<file path="src/rtl/demux_1to3_buffered_if.sv">
// Handshake bundle for demux_1to3_buffered.
// One producer side (selector, in_valid, in_ready, data_in) and three consumer channels
// (outN_valid, outN_ready, dataN), plus the sticky drop_err flag.
// master: the environment (producer and consumers). slave: the demux itself.
interface demux_1to3_buffered_if #(
  parameter int unsigned NBits = 32
);
  logic [1:0]       selector;
  logic             in_valid;
  logic             in_ready;
  logic [NBits-1:0] data_in;

  logic             out0_valid;
  logic             out1_valid;
  logic             out2_valid;
  logic             out0_ready;
  logic             out1_ready;
  logic             out2_ready;
  logic [NBits-1:0] data0;
  logic [NBits-1:0] data1;
  logic [NBits-1:0] data2;

  logic             drop_err;

  modport master (
    output selector, in_valid, data_in, out0_ready, out1_ready, out2_ready,
    input  in_ready, out0_valid, out1_valid, out2_valid, data0, data1, data2, drop_err
  );

  modport slave (
    input  selector, in_valid, data_in, out0_ready, out1_ready, out2_ready,
    output in_ready, out0_valid, out1_valid, out2_valid, data0, data1, data2, drop_err
  );
endinterface

</file>
<file path="src/rtl/demux_1to3_buffered.sv">
// 1-to-3 demultiplexer with a one-entry holding register per output channel.
// A producer beat is steered by selector (0..2) into the matching channel register; each
// channel drains independently through its own valid/ready handshake. Selector 2'b11 beats
// are consumed and discarded, setting the sticky drop_err flag.
// Ports:
//   clk   - rising-edge clock
//   reset - asynchronous, active-low reset
//   bus   - demux_1to3_buffered_if slave modport (producer handshake, three channels, drop_err)
module demux_1to3_buffered #(
  parameter int unsigned NBits = 32
) (
  input logic                   clk,
  input logic                   reset,
  demux_1to3_buffered_if.slave  bus
);

  typedef enum logic {StEmpty, StFull} ch_state_e;

  ch_state_e        state_q [3];
  logic [NBits-1:0] data_q  [3];
  logic             drop_err_q;

  logic [2:0] out_ready;
  logic [2:0] drain;
  logic [2:0] accept_ch;
  logic       in_ready;
  logic       accept;

  assign out_ready = {bus.out2_ready, bus.out1_ready, bus.out0_ready};

  always_comb begin
    drain = '0;
    for (int i = 0; i < 3; i++) begin
      drain[i] = (state_q[i] == StFull) && out_ready[i];
    end
  end

  // Only combinational path from a consumer: outN_ready -> in_ready.
  always_comb begin
    in_ready = 1'b1;
    unique case (bus.selector)
      2'b00:   in_ready = (state_q[0] == StEmpty) || drain[0];
      2'b01:   in_ready = (state_q[1] == StEmpty) || drain[1];
      2'b10:   in_ready = (state_q[2] == StEmpty) || drain[2];
      default: in_ready = 1'b1;
    endcase
  end

  assign accept = bus.in_valid && in_ready;

  always_comb begin
    accept_ch = '0;
    for (int i = 0; i < 3; i++) begin
      accept_ch[i] = accept && (bus.selector == 2'(i));
    end
  end

  // Per-channel FSM. A FULL channel without a drain cannot see an accept (in_ready is low),
  // so it simply holds.
  always_ff @(posedge clk or negedge reset) begin
    if (!reset) begin
      for (int i = 0; i < 3; i++) begin
        state_q[i] <= StEmpty;
        data_q[i]  <= '0;
      end
      drop_err_q <= 1'b0;
    end else begin
      for (int i = 0; i < 3; i++) begin
        unique case (state_q[i])
          StEmpty: begin
            if (accept_ch[i]) begin
              state_q[i] <= StFull;
              data_q[i]  <= bus.data_in;
            end
          end
          StFull: begin
            if (drain[i]) begin
              if (accept_ch[i]) begin
                data_q[i] <= bus.data_in;
              end else begin
                state_q[i] <= StEmpty;
              end
            end
          end
          default: state_q[i] <= StEmpty;
        endcase
      end
      if (accept && (bus.selector == 2'b11)) begin
        drop_err_q <= 1'b1;
      end
    end
  end

  assign bus.in_ready   = in_ready;
  assign bus.out0_valid = (state_q[0] == StFull);
  assign bus.out1_valid = (state_q[1] == StFull);
  assign bus.out2_valid = (state_q[2] == StFull);
  assign bus.data0      = data_q[0];
  assign bus.data1      = data_q[1];
  assign bus.data2      = data_q[2];
  assign bus.drop_err   = drop_err_q;

endmodule

</file>
<file path="src/flat_wrapper.sv">
// flat-port wrapper written by rule: the top's interface ports become plain ports
module demux_1to3_buffered_flat 
#(
  parameter int unsigned NBits = 32
)
  (clk, reset, bus_selector, bus_in_valid, bus_data_in, bus_out0_ready, bus_out1_ready, bus_out2_ready, bus_in_ready, bus_out0_valid, bus_out1_valid, bus_out2_valid, bus_data0, bus_data1, bus_data2, bus_drop_err);
  demux_1to3_buffered_if #(.NBits(NBits)) bus_i ();
  input logic clk;
  input logic reset;
  input wire logic [$bits(bus_i.selector)-1:0] bus_selector;
  input wire logic [$bits(bus_i.in_valid)-1:0] bus_in_valid;
  input wire logic [$bits(bus_i.data_in)-1:0] bus_data_in;
  input wire logic [$bits(bus_i.out0_ready)-1:0] bus_out0_ready;
  input wire logic [$bits(bus_i.out1_ready)-1:0] bus_out1_ready;
  input wire logic [$bits(bus_i.out2_ready)-1:0] bus_out2_ready;
  output wire logic [$bits(bus_i.in_ready)-1:0] bus_in_ready;
  output wire logic [$bits(bus_i.out0_valid)-1:0] bus_out0_valid;
  output wire logic [$bits(bus_i.out1_valid)-1:0] bus_out1_valid;
  output wire logic [$bits(bus_i.out2_valid)-1:0] bus_out2_valid;
  output wire logic [$bits(bus_i.data0)-1:0] bus_data0;
  output wire logic [$bits(bus_i.data1)-1:0] bus_data1;
  output wire logic [$bits(bus_i.data2)-1:0] bus_data2;
  output wire logic [$bits(bus_i.drop_err)-1:0] bus_drop_err;
  assign bus_i.selector = bus_selector;
  assign bus_i.in_valid = bus_in_valid;
  assign bus_i.data_in = bus_data_in;
  assign bus_i.out0_ready = bus_out0_ready;
  assign bus_i.out1_ready = bus_out1_ready;
  assign bus_i.out2_ready = bus_out2_ready;
  assign bus_in_ready = bus_i.in_ready;
  assign bus_out0_valid = bus_i.out0_valid;
  assign bus_out1_valid = bus_i.out1_valid;
  assign bus_out2_valid = bus_i.out2_valid;
  assign bus_data0 = bus_i.data0;
  assign bus_data1 = bus_i.data1;
  assign bus_data2 = bus_i.data2;
  assign bus_drop_err = bus_i.drop_err;
  demux_1to3_buffered #(.NBits(NBits)) u_core (.clk(clk), .reset(reset), .bus(bus_i));
endmodule
</file>
<file path="config.mk">
export PLATFORM = asap7
export DESIGN_NAME = demux_1to3_buffered_flat
export DESIGN_NICKNAME = d
export VERILOG_FILES = /design/src/rtl/demux_1to3_buffered_if.sv /design/src/rtl/demux_1to3_buffered.sv /design/src/flat_wrapper.sv
export SDC_FILE = /design/constraint.sdc
export NUM_CORES = 1
export LEC_CHECK = 0
export ABC_AREA = 1
export BUFFER_PORTS_ARGS = -buffer_cell BUFx2_ASAP7_75t_R
export CAP_MARGIN = 20
export CORE_UTILIZATION = 49
export CORNER = TC
export CTS_CLUSTER_SIZE = 10
export DETAILED_ROUTE_END_ITERATION = 8
export PLACE_DENSITY = 0.78
export SLEW_MARGIN = 25
export SYNTH_ARGS = -nofsm -noshare
export SYNTH_HDL_FRONTEND = slang
export SYNTH_SLANG_ARGS = --single-unit
</file>
<file path="constraint.sdc">
# times in ps, capacitances in fF
create_clock -name clk -period 260 [get_ports clk]
set_input_delay 52 -clock clk [delete_from_list [all_inputs] [get_ports clk]]
set_output_delay 52 -clock clk [all_outputs]
set_load 1 [all_outputs]
</file>
==> results.md, run 1 <==
- Status: finished with violations
- Failing checks: negative setup slack
- Max-capacitance violation count: 0
- Reported net switching power: 0.3705 mW
- Leftover overflow at the end of global routing: 0
- PwrDens: 12,750 mW/mm^2
- Part of the power in registers: 0.440
- Leakage Power: 58.47 nW
- Final non-filler cell area: 89.75 um^2
- Chip width: 13.83 um
- 1st-iter DRT viols: 84
- Synthesized instance count: 504
- Largest fanout on the critical path: 6
- Placed standard-cell area: 85.76 um^2
- Number of distinct standard cells referenced by the synthesized netlist: 17
- Routed Antenna Nets: 0
- Unrepaired setup endpoints after global routing: yes
- Worst Hold Margin: 4.493 ps
- Weighted congestion reported at the end of routability-driven placement: 0.5670
- Port Buffer Count: 140
- Fin util: 0.6567
- Register area share after synthesis: 0.5527
- Internal power: 0.7736 mW
- Number of warnings issued by yosys: 1
- Area added between synthesis and finish: 30.87%
- Vias in the first global route: 4,601
- Largest net degree at the start of global routing: 37
- Hold Crit Start: bus_data_in[11]
- Die height: 13.83 um
- Final-stage net count: 802
- Antenna diode count: 0
- Number of top-level pins: 141
- Final worst-path cycle share: 1.066
- Crit-path leading delay family: buffers and inverters
- Post-DP HPWL: 1088 um
- Length of the first detailed-routing pass in iterations: 3
- Minimum clock period after layout: 277.2 ps
- DRC errors left: 0
- Maximum clock skew at final layout: 4.592 ps
- Worst setup path startpoint: u_core.bus.out1_valid$_DFF_PN0_
- Transition time at the pin with the least slew margin: 96.46 ps
- CP startpoint kind: register
- First-pass GRT wire length: 2234 um
- Slowest cell on the critical path: DFFASRHQNx1_ASAP7_75t_R
- Global router's overall resource usage: 0.09067
- Mean instance size in the synthesized netlist: 0.1361 um^2
- Cell Chain, Critical Path: NOR2x1 -> NOR2x2 -> BUFx3 -> BUFx6f -> NOR2x2 -> AOI21x1 -> BUFx3 -> BUFx12f -> NAND2x2 -> NAND2x1
- Routed length on M4: 162 um
- Arrival time at the worst endpoint: 323 ps
- Share of layout cells above drive strength 1: 0.2621
- Number of clock buffers inserted by TritonCTS: 9
- Combinational cell fraction of total power: 0.326
- Number of setup violations in the final report: 55
- Hold violation total from the final report: 0
- WL/cell: 1.658 um
- Worst vdd ir: 0.005083 V
- Maximum frequency from static timing analysis: 3608 MHz
- Total of flip-flops plus latches after synthesis: 100
- Final Routed Wirelength: 1414 um
- Proportion of power drawn by the clock network: 0.235
- Type of element capturing the critical path: register
- Fill cell instance count of the final layout: 773
- Total via count in the routed design: 4,924
- Vias per inst: 5.773
- Net Sw Frac: 0.3238
- CTS root buffer: BUFx4_ASAP7_75t_R
- Clock-pin slew of the registers on the worst-case setup and hold paths: 27 ps
- Number of H-tree levels: 3
- Worst setup path class: reg -> reg
- Required time at the worst-slack endpoint: 306 ps
- Max transition margin: 0.6986
- Core outline area: 136.7 um^2
- Final total negative setup slack: -475.3 ps
- Site row count: 43
- Final worst slack: -17.20 ps
- Total Die Area: 191.3 um^2
- Latest clock arrival within the worst-skew pair: 65 ps
- Number of max-slew violations in the final report: 0
- Effective utilization at floorplan: 0.5018
- CP max stage delay: 68 ps
- TritonCTS clock tree: done
- CTS sink count: 100
- Routed wl M3: 662 um
- Bufs on Longest Clock Path: 2
- Area of the mapped netlist: 68.58 um^2
- Worst Path Buf+Inv: 4
- Beginning of the worst register-to-register path: u_core.bus.out1_valid$_DFF_PN0_
- M2 routed wirelength after detailed routing: 510 um
- Worst min-delay path class: in -> reg
final timing paths:
check | to | slack, ps | cells past startpoint
max in group asynchronous | u_core.bus.data2[9]$_DFFE_PN0P_ | 173 | 3
min in group asynchronous | u_core.bus.data0[30]$_DFFE_PN0P_ | 9 | 2
worst max register to register | u_core.bus.data2[8]$_DFFE_PN0P_ | -17 | 10
worst min register to register | u_core.bus.data2[9]$_DFFE_PN0P_ | 66 | 3
worst max-delay path | u_core.bus.data2[8]$_DFFE_PN0P_ | -17 | 10
worst min-delay path | u_core.bus.data2[11]$_DFFE_PN0P_ | 4 | 3
what timing repair did:
item | 4_1_cts | 5_1_grt
endpoints found under the hold margin | 25 | 2
hold buffers | 1 | 2
pin swaps | 6 | 6
endpoints found under the setup margin | 1 | 21
resized for setup | 2 | 18
setup buffers | 4 | 3
gates cloned | 0 | 2
metrics by stage:
stage | instances | setup WS [ps] | power (mW)
2_1_floorplan | 603 | 11.85 | 0.7295
3_3_place_gp | 825 | 8.695 | 0.8747
3_5_place_dp | 825 | 2.436 | 0.8804
4_1_cts | 846 | -14.51 | 1.142
5_1_grt | 853 | -27.38 | 1.184
6_report | 853 | -17.20 | 1.144
layer usage:
metal / vias to the layer above / track usage / share of wire
M4: 94 / 0.03113 / 0.11
M1: 1873 / - / -
M6: 0 / 0 / 0
M2: 2620 / 0.2057 / 0.36
M3: 337 / 0.1742 / 0.47
M7: - / 0 / 0
M5: 0 / 0.03786 / 0.056
tightest hold or removal path: stages:
cell and delay [ps]:
BUFx2_ASAP7_75t_R 18, NAND2x2_ASAP7_75t_R 9, NAND2x1_ASAP7_75t_R 8
synth_stat cells:
library cell | count | area, um^2
INVx1_ASAP7_75t_R | 136 | 5.949
INVx2_ASAP7_75t_R | 1 | 0.05832
BUFx3_ASAP7_75t_R | 10 | 0.8748
OR2x2_ASAP7_75t_R | 1 | 0.08748
NOR3x1_ASAP7_75t_R | 1 | 0.1604
OAI21x1_ASAP7_75t_R | 32 | 3.732
AO21x1_ASAP7_75t_R | 67 | 5.861
AND2x2_ASAP7_75t_R | 1 | 0.08748
NAND2x2_ASAP7_75t_R | 2 | 0.2916
BUFx6f_ASAP7_75t_R | 5 | 0.7290
DFFASRHQNx1_ASAP7_75t_R | 100 | 37.91
OR3x1_ASAP7_75t_R | 1 | 0.08748
TIEHIx1_ASAP7_75t_R | 1 | 0.04374
NOR2x1_ASAP7_75t_R | 70 | 6.124
BUFx2_ASAP7_75t_R | 8 | 0.5832
AOI21x1_ASAP7_75t_R | 2 | 0.2333
NAND2x1_ASAP7_75t_R | 66 | 5.774
layout make-up:
cell class	instances	area, um^2	share of cell area
multi-input cells	243	22.96	0.2558
flip-flops and latches	100	37.91	0.4224
well taps	86	2.508	0.02794
repair buffers	171	14.13	0.1574
tie cells	100	4.374	0.04873
inverters	137	6.007	0.06693
clock buffers	16	1.866	0.02079
kinds of logic (layout without fill, tap and decap cells):
| kind of cell | count (synthesis) | after routing | synth area share |
|---|---|---|---|
| AOI/OAI and AO/OA | 101 | 101 | 0.1433 |
| and+or+nand+nor | 142 | 142 | 0.1839 |
| DFF | 100 | 100 | 0.5527 |
| buffers and inverters | 160 | 324 | 0.1195 |
| other | 1 | 100 | 0.0006378 |
state kept, by name, indices dropped and copies added, names as in the netlist:
name,count
u_core.bus.out1_valid,1
u_core.bus.out2_valid,1
u_core.bus.data2,32
u_core.bus.out0_valid,1
u_core.bus.data0,32
u_core.bus.drop_err,1
u_core.bus.data1,32
power by group through the flow:
stage	combinational (mW)	clock (mW)	sequential, mW
4_1_cts	0.370	0.268	0.504
3_5_place_dp	0.365	0	0.515
6_report	0.373	0.268	0.503
5_1_grt	0.395	0.281	0.507
3_3_place_gp	0.360	0	0.514
2_1_floorplan	0.218	0	0.512
layout by cell type, fill, tap and decap left out, types with 9 or more instances in the layout:
master                   netlist  final
AO21x1_ASAP7_75t_R            67     67
BUFx2_ASAP7_75t_R              8    144
BUFx3_ASAP7_75t_R             10     16
BUFx4_ASAP7_75t_R              0      9
BUFx6f_ASAP7_75t_R             5      9
DFFASRHQNx1_ASAP7_75t_R      100    100
INVx1_ASAP7_75t_R            136    136
NAND2x1_ASAP7_75t_R           66     59
NAND2x2_ASAP7_75t_R            2      9
NOR2x1_ASAP7_75t_R            70     68
OAI21x1_ASAP7_75t_R           32     32
TIEHIx1_ASAP7_75t_R            1    100
(Power assumes the default switching activity.)
==> run 2: changes to the inputs <==
--- a/config.mk
+++ b/config.mk
@@ -8,11 +8,11 @@
 export ABC_AREA = 1
 export BUFFER_PORTS_ARGS = -buffer_cell BUFx2_ASAP7_75t_R
 export CAP_MARGIN = 20
-export CORE_UTILIZATION = 49
+export CORE_UTILIZATION = 54
 export CORNER = TC
 export CTS_CLUSTER_SIZE = 10
 export DETAILED_ROUTE_END_ITERATION = 8
-export PLACE_DENSITY = 0.78
+export PLACE_DENSITY = 0.84
 export SLEW_MARGIN = 25
 export SYNTH_ARGS = -nofsm -noshare
 export SYNTH_HDL_FRONTEND = slang
==> run 2 against run 1 <==
  * The run still ends with negative setup slack unresolved
  * Non-clock buffer count rose by 19
  * Critical path depth did not move
  * Highest routed layer unchanged
  * Final cell count rose by 1.8%
  * Sequential power barely moved
  * Wire length rose by 2.4%
  * First-iteration DRC count rose by 74%
==> results.md, run 2 (synthesized netlist as in run 1, its figures left out) <==
- Highest-count cells in the layout ignoring fill and taps: BUFx2_ASAP7_75t_R, INVx1_ASAP7_75t_R, DFFASRHQNx1_ASAP7_75t_R, TIEHIx1_ASAP7_75t_R
- Vias per inst: 5.864
- Unrepaired setup endpoints after global routing: yes
- M2 routed wirelength after detailed routing: 460 um
- Total via count in the routed design: 5,090
- Failing checks: negative setup slack
- Final worst-path cycle share: 1.106
- Share of layout cells above drive strength 1: 0.2875
- Latest clock arrival within the worst-skew pair: 65 ps
- Routed wl M3: 700 um
- Port Buffer Count: 140
- Minimum clock period after layout: 287.7 ps
- Chip width: 13.27 um
- Vias in the first global route: 4,671
- WL/cell: 1.668 um
- Maximum clock skew at final layout: 4.427 ps
- Hold violation total from the final report: 0
- Worst min-delay path class: in -> reg
- Largest net degree at the start of global routing: 37
- PwrDens: 12,620 mW/mm^2
- Number of setup violations in the final report: 63
- Weighted congestion reported at the end of routability-driven placement: 0.5614
- Die height: 13.27 um
- Routed length on M4: 201 um
- Number of clock buffers inserted by TritonCTS: 9
- Global router's overall resource usage: 0.09922
- CTS root buffer: BUFx4_ASAP7_75t_R
- Max transition margin: 0.6653
- Final worst slack: -27.66 ps
- Worst Hold Margin: 4.121 ps
- Antenna diode count: 0
- Post-DP HPWL: 1091 um
- Max-capacitance violation count: 0
- Maximum frequency from static timing analysis: 3476 MHz
- Area added between synthesis and finish: 32.87%
- Final non-filler cell area: 91.13 um^2
- Uppermost layer routed: M5
- Number of top-level pins: 141
- Number of H-tree levels: 3
- Worst setup path class: reg -> reg
- Cell count after placement: 819
- Site row count: 41
- CTS sink count: 100
- Length of the first detailed-routing pass in iterations: 4
- Core outline area: 124.3 um^2
- Effective utilization at floorplan: 0.5516
- Number of max-slew violations in the final report: 0
- Transition time at the pin with the least slew margin: 107.1 ps
- Fin cells: 868
- Largest fanout on the critical path: 7
- Status: finished with violations
- TritonCTS clock tree: done
- 1st-iter DRT viols: 146
- Arrival time at the worst endpoint: 335 ps
- Min-Delay Path Depth: 3
- Total Die Area: 176.1 um^2
- Leakage Power: 59.90 nW
- Type of element capturing the critical path: register
- DRC errors left: 0
- CP startpoint kind: register
- Final total negative setup slack: -726.6 ps
- Routed Antenna Nets: 0
- Final-stage net count: 821
- Clock-pin slew of the registers on the worst-case setup and hold paths: 29 ps
- Worst vdd ir: 0.007818 V
- Cell count of the worst reg-to-reg path: 10
- Pre-CTS setup slack: -2.204 ps
- Leftover overflow at the end of global routing: 0
- Most common cell after layout, fill and taps aside: BUFx2_ASAP7_75t_R
- Placed standard-cell area: 85.35 um^2
- Final Routed Wirelength: 1448 um
- First-pass GRT wire length: 2245 um
- Bufs on Longest Clock Path: 2
- Required time at the worst-slack endpoint: 307 ps
## run 2: changes by cell type in the layout (fill, tap and decap cells not counted)
| cell | delta |
|---|---|
| BUFx8_ASAP7_75t_R | -2 |
| NAND2x2_ASAP7_75t_R | +5 |
| BUFx2_ASAP7_75t_R | +12 |
| INVx3_ASAP7_75t_R | +1 |
| NAND2x1_ASAP7_75t_R | -5 |
| BUFx3_ASAP7_75t_R | +6 |
| BUFx12f_ASAP7_75t_R | -1 |
| INVx4_ASAP7_75t_R | +2 |
| NOR2x1_ASAP7_75t_R | -1 |
| NOR2x2_ASAP7_75t_R | +1 |
| INVx5_ASAP7_75t_R | +1 |
## run 2: power breakdown
part / leakage (nW) / switching (mW) / internal (mW) / total [mW]
Sequential: 16.8 / 0.0253 / 0.478 / 0.503
Combinational: 40.8 / 0.208 / 0.170 / 0.378
Clock: 2.34 / 0.153 / 0.115 / 0.268
## run 2: stage by stage
stage,total power [mW],util
6_report,1.150,0.7329
5_1_grt,1.191,0.7329
4_1_cts,1.143,0.7072
3_5_place_dp,0.8777,0.6864
3_3_place_gp,0.8719,0.6864
2_1_floorplan,0.7295,-
## run 2: what timing repair did
action,4_1_cts,5_1_grt
gates resized for setup,3,24
pin swaps,6,17
hold buffers,1,17
setup buffers,6,5
gates cloned,0,4
hold endpoints to repair,27,17
setup endpoints to repair,1,22
## run 2: layout make-up
cell class / count / area, um^2
fillers: 600 / 33.21
well taps: 82 / 2.391
tie cells: 100 / 4.374
clock buffers: 12 / 1.502
inverters: 137 / 6.007
repair buffers: 190 / 15.28
clock inverters: 4 / 0.3499
flip-flops and latches: 100 / 37.91
multi-input cells: 243 / 23.31
## run 2: path summary, 6_finish.rpt
check,startpoint,end,slack [ps]
max in group asynchronous,reset,u_core.bus.data2[23]$_DFFE_PN0P_,167
worst min-delay path,bus_data_in[10],u_core.bus.data2[10]$_DFFE_PN0P_,4
worst max register to register,u_core.bus.out1_valid$_DFF_PN0_,u_core.bus.data2[24]$_DFFE_PN0P_,-28
worst max-delay path,u_core.bus.out1_valid$_DFF_PN0_,u_core.bus.data2[24]$_DFFE_PN0P_,-28
min in group asynchronous,reset,u_core.bus.data0[23]$_DFFE_PN0P_,6
worst min register to register,u_core.bus.data2[23]$_DFFE_PN0P_,u_core.bus.data2[23]$_DFFE_PN0P_,66
## run 2: per-layer routing
metal,vias to the layer above,GRT usage
M5,0,0.04755
M4,104,0.03283
M6,0,0
M7,-,0
M1,1911,-
M3,441,0.1885
M2,2634,0.2246
## run 2: worst max-delay path, cell delays in order (launching register included)
cell	delay [ps]
DFFASRHQNx1_ASAP7_75t_R	68
NOR2x1_ASAP7_75t_R	26
NOR2x2_ASAP7_75t_R	16
BUFx3_ASAP7_75t_R	20
BUFx6f_ASAP7_75t_R	16
NOR2x2_ASAP7_75t_R	10
AOI21x1_ASAP7_75t_R	35
BUFx3_ASAP7_75t_R	30
BUFx6f_ASAP7_75t_R	20
NAND2x1_ASAP7_75t_R	12
NAND2x1_ASAP7_75t_R	11
==> run 3: changes to the inputs <==
--- a/config.mk
+++ b/config.mk
@@ -5,7 +5,6 @@
 export SDC_FILE = /design/constraint.sdc
 export NUM_CORES = 1
 export LEC_CHECK = 0
-export ABC_AREA = 1
 export BUFFER_PORTS_ARGS = -buffer_cell BUFx2_ASAP7_75t_R
 export CAP_MARGIN = 20
 export CORE_UTILIZATION = 54
==> run 3 against run 2 <==
  * Final cell count fell by 10%
  * The run still ends with negative setup slack unresolved
  * Highest routed layer unchanged
  * Via count increased by 7.6%
  * Cell area fell by 5.7%
==> results.md, run 3 <==
- Number of top-level pins: 141
- CTS root buffer: BUFx4_ASAP7_75t_R
- Vias in the first global route: 4,921
- First-pass GRT wire length: 2545 um
- Routed Antenna Nets: 0
- Leakage Power: 53.79 nW
- Worst min-delay path class: in -> async
- Die height: 13.21 um
- Final worst slack: -30.90 ps
- Post-DP HPWL: 1251 um
- Max transition margin: 0.6811
- Largest family of logic cells by synthesized area: compound AO/OA/AOI/OAI gates
- Vias per inst: 7.012
- Total via count in the routed design: 5,476
- Worst setup path class: reg -> out
- Most common cell after layout, fill and taps aside: BUFx2_ASAP7_75t_R
- TritonCTS clock tree: done
- CP startpoint kind: register
- Routed wl M3: 821 um
- Final worst-path cycle share: 1.119
- Post-synthesis adder-cell area fraction: 0
- Clock-pin slew of the registers on the worst-case setup and hold paths: 28 ps
- Synth area leaders: DFFASRHQNx1_ASAP7_75t_R, AO21x1_ASAP7_75t_R, INVx1_ASAP7_75t_R, AOI21x1_ASAP7_75t_R, AND5x1_ASAP7_75t_R
- Area added between synthesis and finish: 26.60%
- Number of clock buffers inserted by TritonCTS: 9
- Worst setup path startpoint: u_core.bus.out0_valid$_DFF_PN0_
- Largest net degree at the start of global routing: 49
- M2 routed wirelength after detailed routing: 499 um
- Effective utilization at floorplan: 0.5484
- DRC errors left: 0
- Area fraction in compound gates after synthesis: 0.1923
- Highest-count cells in the layout ignoring fill and taps: BUFx2_ASAP7_75t_R, INVx1_ASAP7_75t_R, DFFASRHQNx1_ASAP7_75t_R, TIEHIx1_ASAP7_75t_R, AO21x1_ASAP7_75t_R
- Largest area contributor in the netlist: DFFASRHQNx1_ASAP7_75t_R
- Transition time at the pin with the least slew margin: 102.1 ps
- Type of element capturing the critical path: primary output
- 1st-iter DRT viols: 182
- Chip width: 13.21 um
- Max-capacitance violation count: 0
- Required time at the worst-slack endpoint: 208 ps
- Bufs on Longest Clock Path: 2
- Uppermost layer routed: M5
- Number of H-tree levels: 3
- Worst Path Buf+Inv: 1
- Slowest cell on the critical path: DFFASRHQNx1_ASAP7_75t_R
- Minimum clock period after layout: 290.9 ps
- Routed length on M4: 261 um
- Core outline area: 123.7 um^2
- Mean instance size in the synthesized netlist: 0.1485 um^2
- Status: finished with violations
- Antenna diode count: 0
- Number of warnings issued by yosys: 1
- Number of setup violations in the final report: 2
- Hold violation total from the final report: 0
- Number of distinct standard cells referenced by the synthesized netlist: 22
- CP max stage delay: 64 ps
- PwrDens: 13,520 mW/mm^2
- Share of layout cells above drive strength 1: 0.3233
- Leftover overflow at the end of global routing: 0
- Fill cell instance count of the final layout: 630
- Site row count: 41
- Final-stage net count: 734
- Worst vdd ir: 0.007838 V
- CTS sink count: 100
- Arrival time at the worst endpoint: 239 ps
- Global router's overall resource usage: 0.1129
- Area of the mapped netlist: 67.86 um^2
- Synth Flop Type: DFFASRHQNx1_ASAP7_75t_R
- Number of max-slew violations in the final report: 0
- Pre-CTS setup slack: 12.52 ps
- Maximum clock skew at final layout: 4.044 ps
- Total Die Area: 174.5 um^2
- Share of flip-flops with an asynchronous set or reset: 1.000
- Failing checks: negative setup slack
- Most instantiated library cell after synthesis: INVx1_ASAP7_75t_R
- Weighted congestion reported at the end of routability-driven placement: 0.5873
- WL/cell: 2.115 um
- Xor-xnor portion of the synthesized cell area: 0
- Top cell type's share of synthesized area: 0.5587
- Maximum frequency from static timing analysis: 3438 MHz
- Register area share after synthesis: 0.5587
- Latest clock arrival within the worst-skew pair: 65 ps
- Total of flip-flops plus latches after synthesis: 100
- Port Buffer Count: 140
- Length of the first detailed-routing pass in iterations: 4
- Beginning of the worst register-to-register path: u_core.bus.out0_valid$_DFF_PN0_
- Crit-path leading delay family: flip-flops
- Unrepaired setup endpoints after global routing: yes
- Largest fanout on the critical path: 2
- Synth cell count leaders: INVx1_ASAP7_75t_R, DFFASRHQNx1_ASAP7_75t_R, AO21x1_ASAP7_75t_R
- Cell Chain, Critical Path: OR3x1 -> OA211x2 -> AO21x1 -> BUFx3
- Area share of and/or/nand/nor cells after synthesis: 0.1281
- Final Routed Wirelength: 1652 um
- Final total negative setup slack: -39.28 ps
- Synthesized instance count: 457
## run 3: worst paths after layout
kind / end / slack [ps] / depth (start not counted)
worst max-delay path: bus_in_ready / -31 / 4
worst min-delay path: u_core.bus.data1[17]$_DFFE_PN0P_ / 3 / 2
worst max register to register: u_core.bus.data0[28]$_DFFE_PN0P_ / 3 / 7
worst min register to register: u_core.bus.data1[16]$_DFFE_PN0P_ / 59 / 1
max in group asynchronous: u_core.bus.data1[0]$_DFFE_PN0P_ / 159 / 3
min in group clk: u_core.bus.data2[8]$_DFFE_PN0P_ / 5 / 2
## run 3: cell families after synthesis
family / Yosys count
flops: 100
simple gates: 77
compound gates: 132
other cells: 1
buf+inv: 147
## run 3: metrics by stage
stage          total power, mW  cells  utilization  hold slack, ps  area [um^2]
2_1_floorplan           0.7548    556            -           30.84        72.19
3_3_place_gp            0.8988    761       0.6766           59.09        83.72
3_5_place_dp            0.9053    761       0.6766           59.34        83.72
4_1_cts                  1.162    780       0.6934           3.819        85.80
5_1_grt                  1.199    781       0.6942          0.8308        85.91
6_report                 1.162    781       0.6942           2.614        85.91
## run 3: what timing repair did
action / CTS / global route
hold buffers: 1 / 0
endpoints found under the setup margin: 1 / 1
pin swaps: 1 / 0
endpoints found under the hold margin: 22 / 0
setup buffers: 2 / 1
gates resized for setup: 1 / 1
## run 3: routing by layer
metal | vias to the layer above | track usage
M2 | 2869 | 0.2534
M4 | 91 | 0.04000
M1 | 1933 | -
M3 | 583 | 0.2307
M6 | 0 | 0
M5 | 0 | 0.03280
M7 | - | 0
## run 3: cell type report
class | instances | area [um^2] | area share
sequential | 100 | 37.91 | 0.4413
multi-input combinational | 209 | 21.74 | 0.2531
timing repair buffer | 169 | 13.06 | 0.1521
inverter | 105 | 4.607 | 0.05363
tie | 100 | 4.374 | 0.05092
tap | 82 | 2.391 | 0.02783
clock buffer | 14 | 1.648 | 0.01918
clock inverter | 2 | 0.1750 | 0.002037
## run 3: power breakdown
group          leakage (nW)  total, mW  switching, mW  internal [mW]
clock network          2.27      0.266          0.147          0.119
logic                  33.9      0.360          0.182          0.179
registers              17.6      0.536         0.0414          0.494
